===== src/rtl/debounce_pkg.sv =====
// Shared types and defaults for the switch/button input conditioning blocks.
// No logic of its own; the decode helpers keep output meaning next to the state encoding.
// No flow control; pure declarations.
package debounce_pkg;

    typedef enum logic [1:0] {
        ZERO  = 2'b00,
        WAIT1 = 2'b01,
        ONE   = 2'b10,
        WAIT0 = 2'b11
    } state_t;

    localparam int DEF_SYNC_STAGES   = 2;
    localparam int DEF_STABLE_CYCLES = 1000;

    // Debounced level is already 1 while a falling candidate is still being qualified.
    function automatic logic state_level(state_t s);
        return (s == ONE) || (s == WAIT0);
    endfunction

    function automatic logic state_busy(state_t s);
        return (s == WAIT1) || (s == WAIT0);
    endfunction

endpackage


===== src/rtl/sync_chain.sv =====
// N-flop synchronizer bringing an asynchronous single-bit input into the core_clk domain.
// Latency: STAGES cycles from in_dat to out_dat.
// No backpressure; samples every cycle.
module sync_chain #(
    parameter int STAGES = 2
) (
    input  logic core_clk,
    input  logic arst_n,
    input  logic in_dat,
    output logic out_dat
);

    logic [STAGES-1:0] sync_q;

    always_ff @(posedge core_clk or negedge arst_n) begin
        if (!arst_n) begin
            sync_q <= '0;
        end else begin
            sync_q <= {sync_q[STAGES-2:0], in_dat};
        end
    end

    assign out_dat = sync_q[STAGES-1];

endmodule


===== src/rtl/level_debouncer.sv =====
// Synchronizes and debounces a raw switch input into a clean registered level.
// Latency: SYNC_STAGES cycles to busy, SYNC_STAGES+STABLE_CYCLES cycles to level.
// No backpressure; a new value must hold STABLE_CYCLES consecutive cycles to be accepted.
module level_debouncer
    import debounce_pkg::*;
#(
    parameter int SYNC_STAGES   = DEF_SYNC_STAGES,
    parameter int STABLE_CYCLES = DEF_STABLE_CYCLES,
    parameter int CNT_W         = $clog2(STABLE_CYCLES) + 1
) (
    input  logic clk,
    input  logic rst,
    input  logic raw_in,
    output logic level,
    output logic busy
);

    localparam logic [CNT_W-1:0] CNT_LOAD = CNT_W'(STABLE_CYCLES - 1);
    localparam logic [CNT_W-1:0] CNT_ONE  = CNT_W'(1);

    logic             sync_in;
    state_t           state_q;
    state_t           state_nxt;
    logic [CNT_W-1:0] cnt_q;
    logic [CNT_W-1:0] cnt_nxt;

    sync_chain #(
        .STAGES (SYNC_STAGES)
    ) u_sync (
        .core_clk (clk),
        .arst_n   (rst),
        .in_dat   (raw_in),
        .out_dat  (sync_in)
    );

    // Any disagreement during a WAIT state drops back; the count is reloaded on the next entry.
    always_comb begin
        state_nxt = state_q;
        cnt_nxt   = cnt_q;
        unique case (state_q)
            ZERO: begin
                if (sync_in) begin
                    state_nxt = WAIT1;
                    cnt_nxt   = CNT_LOAD;
                end
            end
            WAIT1: begin
                if (!sync_in) begin
                    state_nxt = ZERO;
                end else if (cnt_q == '0) begin
                    state_nxt = ONE;
                end else begin
                    cnt_nxt = cnt_q - CNT_ONE;
                end
            end
            ONE: begin
                if (!sync_in) begin
                    state_nxt = WAIT0;
                    cnt_nxt   = CNT_LOAD;
                end
            end
            WAIT0: begin
                if (sync_in) begin
                    state_nxt = ONE;
                end else if (cnt_q == '0) begin
                    state_nxt = ZERO;
                end else begin
                    cnt_nxt = cnt_q - CNT_ONE;
                end
            end
            default: begin
                state_nxt = ZERO;
            end
        endcase
    end

    // Outputs are registered from the next state so they stay cycle-aligned with state_q.
    always_ff @(posedge clk or negedge rst) begin
        if (!rst) begin
            state_q <= ZERO;
            cnt_q   <= '0;
            level   <= 1'b0;
            busy    <= 1'b0;
        end else begin
            state_q <= state_nxt;
            cnt_q   <= cnt_nxt;
            level   <= state_level(state_nxt);
            busy    <= state_busy(state_nxt);
        end
    end

endmodule


===== config.mk =====
export PLATFORM = ihp-sg13g2
export DESIGN_NAME = level_debouncer
export DESIGN_NICKNAME = d
export VERILOG_FILES = /design/src/rtl/debounce_pkg.sv /design/src/rtl/sync_chain.sv /design/src/rtl/level_debouncer.sv
export SDC_FILE = /design/constraint.sdc
export NUM_CORES = 1
export LEC_CHECK = 0
export ABC_CLOCK_PERIOD_IN_PS = 1650
export BUFFER_PORTS_ARGS = -buffer_cell sg13g2_buf_2
export CELL_PAD_IN_SITES_DETAIL_PLACEMENT = 1
export CELL_PAD_IN_SITES_GLOBAL_PLACEMENT = 2
export CORE_AREA = 18 18 81 84
export DETAILED_ROUTE_END_ITERATION = 6
export DIE_AREA = 0 0 99 102
export PLACE_DENSITY_LB_ADDON = 0.1
export SLEW_MARGIN = 10
export SYNTH_ARGS = -nofsm -noshare
export SYNTH_HDL_FRONTEND = slang
export SYNTH_SLANG_ARGS = --single-unit

===== constraint.sdc =====
create_clock -name clk -period 1.65 [get_ports clk]
set_input_delay 0.165 -clock clk [delete_from_list [all_inputs] [get_ports clk]]
set_output_delay 0.165 -clock clk [all_outputs]
set_load 0.01 [all_outputs]

==> results of run 1 <==
-- synth_stat cells (all sizes together), types with 2 or more instances --
library cell  number
mux2               3
nor2               4
dfrbpq            15
nand3              4
nand2              2
or3                4
o21ai              8
a22oi              4
nand4              2
buf                3
inv                9
a21oi              5
nor3               7
a21o               2
-- power groups by stage --
stage | clock, mW | sequential, mW | combinational, mW
6_report | 0.148 | 0.577 | 0.0821
5_1_grt | 0.171 | 0.583 | 0.0950
4_1_cts | 0.151 | 0.577 | 0.0828
3_5_place_dp | 0 | 0.584 | 0.0818
3_3_place_gp | 0 | 0.583 | 0.0850
2_1_floorplan | 0 | 0.572 | 0.0624
-- per-layer routing --
metal | part of all wire (%) | wire [µm]
Metal2 | 60 | 1390
Metal3 | 39 | 904
Metal4 | 1.1 | 26
Metal5 | 0.26 | 6
-- cell type report --
class / instances / share of cell area [%]
Clock buffer: 5 / 3.08
Inverter: 9 / 3.32
Clock inverter: 1 / 0.369
Timing Repair Buffer: 8 / 4.43
Sequential cell: 15 / 49.8
Multi-Input combinational cell: 53 / 39.0
-- stage by stage --
| stage | hold slack [ns] | utilization [%] | std cells |
|---|---|---|---|
| 6_report | 0.0608 | 36.8 | 91 |
| 5_1_grt | 0.0323 | 36.8 | 91 |
| 4_1_cts | 0.0586 | 36.8 | 91 |
| 3_5_place_dp | 0.185 | 35.5 | 85 |
| 3_3_place_gp | 0.189 | 35.5 | 85 |
| 2_1_floorplan | 0.184 | - | 80 |
-- worst paths after layout --
check / from / to / slack (ns) / depth (start not counted)
worst max-delay path: cnt_q[2] / cnt_q[8] / 0.43 / 5
worst min-delay path: raw_in / u_sync.sync_q[0] / 0.06 / 1
worst max register to register: cnt_q[2] / cnt_q[8] / 0.43 / 5
worst min register to register: u_sync.sync_q[0] / u_sync.sync_q[1] / 0.20 / 0
max in group asynchronous: rst / cnt_q[4] / 1.13 / 2
min in group asynchronous: rst / level / 0.24 / 1
-- logic make-up after synthesis --
kind of cell | after synthesis | share of synthesized area [%]
AO/OA/AOI/OAI | 20 | 14.4
buffers and inverters | 12 | 6.23
XOR/XNOR | 2 | 2.08
multiplexers | 3 | 3.90
flip-flops | 15 | 52.6
AND/OR/NAND/NOR | 28 | 20.8
-- critical path, cell delays in order (launching register included) --
cell             delay, ns
sg13g2_dfrbpq_1       0.22
sg13g2_or4_1          0.23
sg13g2_or2_1          0.14
sg13g2_o21ai_1        0.24
sg13g2_buf_1          0.18
sg13g2_a221oi_1       0.09
-- sequential cells by signal (all words and copies together) (netlist names) --
signal and flops:
cnt_q 11, u_sync.sync_q 2, state_q 1, level 1
-- layout by cell type (no fill, tap or decap) --
master           synthesis  final
sg13g2_or4_1             1      1
sg13g2_or3_2             4      4
sg13g2_mux2_1            3      3
sg13g2_a21o_1            2      2
sg13g2_nand2_1           2      2
sg13g2_a21oi_1           5      5
sg13g2_and3_1            1      1
sg13g2_nand4_1           2      2
sg13g2_xnor2_1           1      1
sg13g2_buf_1             0      4
sg13g2_and2_1            1      1
sg13g2_a22oi_1           4      4
sg13g2_a221oi_1          1      1
sg13g2_or2_1             1      1
sg13g2_inv_1             9     10
sg13g2_nand3_1           4      4
sg13g2_o21ai_1           8      8
sg13g2_xor2_1            1      1
sg13g2_buf_2             1      9
sg13g2_dfrbpq_1         15     15
sg13g2_nor2_1            4      4
sg13g2_nor3_1            7      7
sg13g2_nor4_2            1      1
==> implementation parameters, run 1 <==
Parameter                              Value

Status
  Run status    finished clean

Global route
  Metal4 track utilization from global routing    0%
  Wire length of the first global-routing pass    3920 µm
  Vias in the first global route    651
  Metal2 routing resource usage after global routing    10.3%
  Peak-usage layer in the global routing report    Metal2
  Overflow after GRT    0
  Initial antenna violation count    0
  GRT Util Overall    3.79%
  Maximum number of pins on one net before global-route repair    9
  Global Route Metal3 Usage    5.31%

CTS
  Number of instances resized during post-cts repair    0
  TritonCTS Sinks    15
  Maximum level of the CTS H-tree    2
  Setup Buffers After CTS    0
  Number of buffers created by CTS    5
  Count of hold-fix buffers inserted at cts    0
  Clock tree from TritonCTS    built
  Clock Root Buffer    sg13g2_buf_2
  Max Root-Sink Buffers    2
  Clock latency on the worst-skew pair    0.19 ns
  Clk slew on worst S/H paths    0.05 ns

Run
  Max-capacitance violation count    0

Synth
  Number of library cell types mapped by synthesis    23
  Commonest register cell after synthesis    sg13g2_dfrbpq_1
  Number of instances in the synthesized netlist    80
  Yosys warnings    1
  Largest area contributor in the netlist    sg13g2_dfrbpq_1
  Portion of synthesized cell area occupied by the leading cell type    52.6%
  Cell types with the largest area share after synthesis    sg13g2_dfrbpq_1 (53%), sg13g2_o21ai_1 (5.2%), sg13g2_nor3_1 (4.5%)
  Sequential share of the synthesized area    52.6%
  Synthesized Nets    83
  Per-instance average area after synthesis    17.5 µm²
  Cell area after synthesis    0.00140 mm²
  Flip-flop and latch count after synthesis    15

Power and ir drop
  Share of total power in the clock network    18.3%
  Proportion of power drawn by combinational gates    10.2%
  IR Drop Worst-Case VDD    2.14 mV
  Net Sw Frac    21.2%
  Sequential group share of total power    71.5%
  P_sw    0.171 mW
  Total power of the final layout    0.807 mW
  Power density over cell area    547 mW/mm²
  Standby leakage power    154 nW
  Internal Dissipation    0.636 mW

Timing
  Pins over their fanout limit    0
  Total count of hold-check failures in the final report    0
  Final critical-path share of the clock period    73.9%
  Timing-limited maximum frequency    820 MHz
  Post-layout min period    1.22 ns
  Slew at the pin closest to its max-slew limit    0.345 ns
  Setup repair after global routing missed its margin    no
  Total Neg Setup Slack    0 ns
  Setup ws final    0.431 ns
  Number of max-slew violations in the final report    0
  Relative slew margins    86.2%
  Worst clock skew    0.00167 ns
  Final setup violation count    0

Critical path
  Largest fanout on the critical path    5
  Critical path class    reg -> reg
  Critical Path Sink Type    flop
  Data arrival time of the worst path    1.28 ns
  Worst path required time    1.71 ns
  Startpoint types    flop

Floorplan
  Die Area    0.0101 mm²
  DIE HEIGHT    102 µm
  Initial core utilization    34.8%
  Number of tap instances    0
  I/O pin cnt    5
  Core ar.    0.00401 mm²
  Die width    99 µm
  Number of placement rows    17

Final layout
  Fill count    291
  Synth-to-Final Area Change    5.58%
  Post-Layout Inst Area    0.00148 mm²
  Area used by multi-input combinational logic    575 µm²
  Fraction of layout instances using a drive strength above 1    15.4%
  Nets    95
  Register area    735 µm²
  ANT cells    0

Route
  DRC violations left    0
  Via density per instance    6.58
  Antenna viol nets, final    0
  Routed length per instance    25.6 µm
  Drt total wl    2330 µm
  Total vias in the final route    599
  Number of violations reported at the end of detailed-routing iteration 0    55
  Total iterations of the first detailed-routing run    4

Placed design
  Total of buffers placed on input and output ports    4
  Gp weighted congestion    0.436
  Pre-CTS setup slack    0.446 ns
  Area post-placement    0.00142 mm²
  Estimated wirelength of the detail-placed design    1720 µm

Worst hold path
  Worst min path class    in -> reg
(Power assumes the default switching activity.)
==> run 2, diff against run 1 <==
--- a/config.mk
+++ b/config.mk
@@ -5,13 +5,13 @@
 export SDC_FILE = /design/constraint.sdc
 export NUM_CORES = 1
 export LEC_CHECK = 0
-export ABC_CLOCK_PERIOD_IN_PS = 1650
+export ABC_CLOCK_PERIOD_IN_PS = 1100
 export BUFFER_PORTS_ARGS = -buffer_cell sg13g2_buf_2
 export CELL_PAD_IN_SITES_DETAIL_PLACEMENT = 1
 export CELL_PAD_IN_SITES_GLOBAL_PLACEMENT = 2
-export CORE_AREA = 18 18 81 84
+export CORE_MARGIN = 18
+export CORE_UTILIZATION = 36
 export DETAILED_ROUTE_END_ITERATION = 6
-export DIE_AREA = 0 0 99 102
 export PLACE_DENSITY_LB_ADDON = 0.1
 export SLEW_MARGIN = 10
 export SYNTH_ARGS = -nofsm -noshare
==> constraint.sdc (replaced) <==
create_clock -name clk -period 1.1 [get_ports clk]
set_input_delay 0.11 -clock clk [delete_from_list [all_inputs] [get_ports clk]]
set_output_delay 0.11 -clock clk [all_outputs]
set_load 0.01 [all_outputs]
==> run 2 against run 1 <==
Compared with the run above:
- global-route usage is 0.64 points higher
- hold slack better by 0.13 ns
- setup slack worse by 0.42 ns
- via count is 11% higher
- sequential power is 45% higher
- die area is 4.3% lower
- final area is 11% higher
- critical path type unchanged
- critical endpoint is now cnt_q[0]
- highest routed layer is now Metal4
==> implementation parameters, run 2 (synthesis results as in run 1) <==
Parameter                              Value

CTS
  Clock latency on the worst-skew pair    0.18 ns (about the same)
  Clk slew on worst S/H paths    0.05 ns (about the same)
  TritonCTS Sinks    15 (unchanged)
  Number of buffers created by CTS    5 (unchanged)
  Clock tree from TritonCTS    built
  Maximum level of the CTS H-tree    2 (unchanged)
  Max Root-Sink Buffers    2 (unchanged)
  Clock Root Buffer    sg13g2_buf_2

Timing
  Slew at the pin closest to its max-slew limit    0.216 ns (-0.129 ns)
  Timing-limited maximum frequency    917 MHz (+12%)
  Post-layout min period    1.09 ns (-0.129 ns)
  Setup repair after global routing missed its margin    yes
  Total Neg Setup Slack    0 ns (unchanged)
  Pins over their fanout limit    0 (unchanged)
  Total count of hold-check failures in the final report    0 (unchanged)
  Final critical-path share of the clock period    99.1% (+25 points)
  Number of max-slew violations in the final report    0 (unchanged)
  Worst clock skew    0.00287 ns (+0.00120 ns)
  Relative slew margins    91.4% (+5.1 points)
  Final setup violation count    0 (unchanged)
  Setup ws final    0.00970 ns (-0.421 ns)

Final layout
  Max FFs per register    11 (unchanged)
  Nets    110 (+16%)
  Fraction of layout instances using a drive strength above 1    18.9% (+3.5 points)
  Post-Layout Inst Area    0.00164 mm² (+11%)
  ANT cells    0 (unchanged)
  Commonest cells after routing, fill and taps aside    sg13g2_dfrbpq_1 (14), sg13g2_buf_1 (14), sg13g2_inv_1 (10), sg13g2_buf_2 (10), sg13g2_o21ai_1 (8)
  Largest reg by FF count    cnt_q
  Largest regs    cnt_q x11, u_sync.sync_q x2
  Synth-to-Final Area Change    17.5%
  Post-layout utilization of the core    43.8% (+7.1 points)

Status
  Run status    finished clean

Critical path
  Startpoint types    flop
  Worst path required time    1.17 ns (-0.54 ns)
  Critical path class    reg -> reg
  Data arrival time of the worst path    1.16 ns (-0.12 ns)
  Critical Path Sink Type    flop
  Largest fanout on the critical path    8 (+3)

Floorplan
  Die width    98.3 µm (-0.71%)
  Number of placement rows    16 (-1)
  Number of tap instances    0 (unchanged)
  I/O pin cnt    5 (unchanged)
  Die Area    0.00966 mm² (-4.3%)
  DIE HEIGHT    98.3 µm (-3.6%)
  Core ar.    0.00374 mm² (-6.6%)
  Initial core utilization    37.3% (+2.5 points)

Global route
  Initial antenna violation count    0 (unchanged)
  GRT Util Overall    4.43% (+0.64 points)
  Vias in the first global route    743 (+14%)
  Maximum number of pins on one net before global-route repair    9 (unchanged)
  Wire length of the first global-routing pass    4400 µm (+12%)
  Overflow after GRT    0 (unchanged)

Run
  Max-capacitance violation count    0 (unchanged)

Power and ir drop
  Power density over cell area    760 mW/mm² (+39%)
  IR Drop Worst-Case VDD    3.32 mV (+55%)
  Standby leakage power    128 nW (-17%)

Route
  Routed length per instance    24.3 µm (-5.1%)
  Number of violations reported at the end of detailed-routing iteration 0    48 (-13%)
  Antenna viol nets, final    0 (unchanged)
  Metal2 WL    1400 µm (+0.50%)
  Drt total wl    2580 µm (+11%)
  Total iterations of the first detailed-routing run    4 (unchanged)
  Routed wire length on Metal3    1110 µm (+23%)
  Via density per instance    6.27 (-4.7%)
  Detail Route Metal4 WL    65 µm (+150%)
  Total vias in the final route    665 (+11%)
  DRC violations left    0 (unchanged)

Placed design
  Area post-placement    0.00150 mm² (+5.2%)
  Pre-CTS setup slack    0.00533 ns (-0.441 ns)
  Estimated wirelength of the detail-placed design    1800 µm (+5.2%)
  Total of buffers placed on input and output ports    4 (unchanged)
  Gp weighted congestion    0.454 (+4.2%)

Worst hold path
  Worst min path class    in -> async
-- run 2: critical path, cell delays in order, from the launching register on --
cell	delay, ns
sg13g2_dfrbpq_1	0.18
sg13g2_or4_1	0.24
sg13g2_or2_1	0.14
sg13g2_o21ai_1	0.10
sg13g2_buf_4	0.15
sg13g2_mux2_1	0.16
-- run 2: worst paths after layout --
path	depth (start not counted)	to	from	slack, ns
worst max-delay path	5	cnt_q[0]	cnt_q[0]	0.01
worst min-delay path	1	cnt_q[3]	rst	0.19
worst max register to register	5	cnt_q[0]	cnt_q[0]	0.01
worst min register to register	0	u_sync.sync_q[1]	u_sync.sync_q[0]	0.20
max in group asynchronous	2	cnt_q[5]	rst	0.70
min in group clk	0	u_sync.sync_q[1]	u_sync.sync_q[0]	0.20
-- run 2: per-stage QoR --
step           hold WS, ns  power, mW  std cells
4_1_cts           0.000660       1.25        102
3_5_place_dp         0.188       1.02         94
3_3_place_gp         0.184       1.02         94
6_report             0.191       1.25        106
5_1_grt              0.179       1.32        106
2_1_floorplan        0.142      0.952         80
-- run 2: layer usage --
| metal | share of wire, % | track usage [%] |
|---|---|---|
| Metal2 | 54 | 11.2 |
| Metal3 | 43 | 6.92 |
| Metal4 | 2.5 | 0.156 |
| Metal5 | 0 | 0 |
-- run 2: power breakdown --
group	total (mW)	internal, mW	switching (mW)
registers	0.836	0.810	0.0257
clock network	0.214	0.0924	0.122
logic	0.198	0.0827	0.115
total	1.25	0.985	0.263
-- run 2: what timing repair did --
item	in CTS	in global routing
pin swaps	3	5
setup endpoints to repair	3	8
setup buffers	2	3
hold buffers	0	1
endpoints found under the hold margin	0	1
resized for setup	4	2
-- run 2: final cells by class --
class	instances	area, µm²
Sequential cell	15	737
Fill cell	269	2100
Clock buffer	5	45.4
Inverter	9	49.0
Clock inverter	1	5.44
Multi-Input combinational cell	53	581
Timing Repair Buffer	23	225
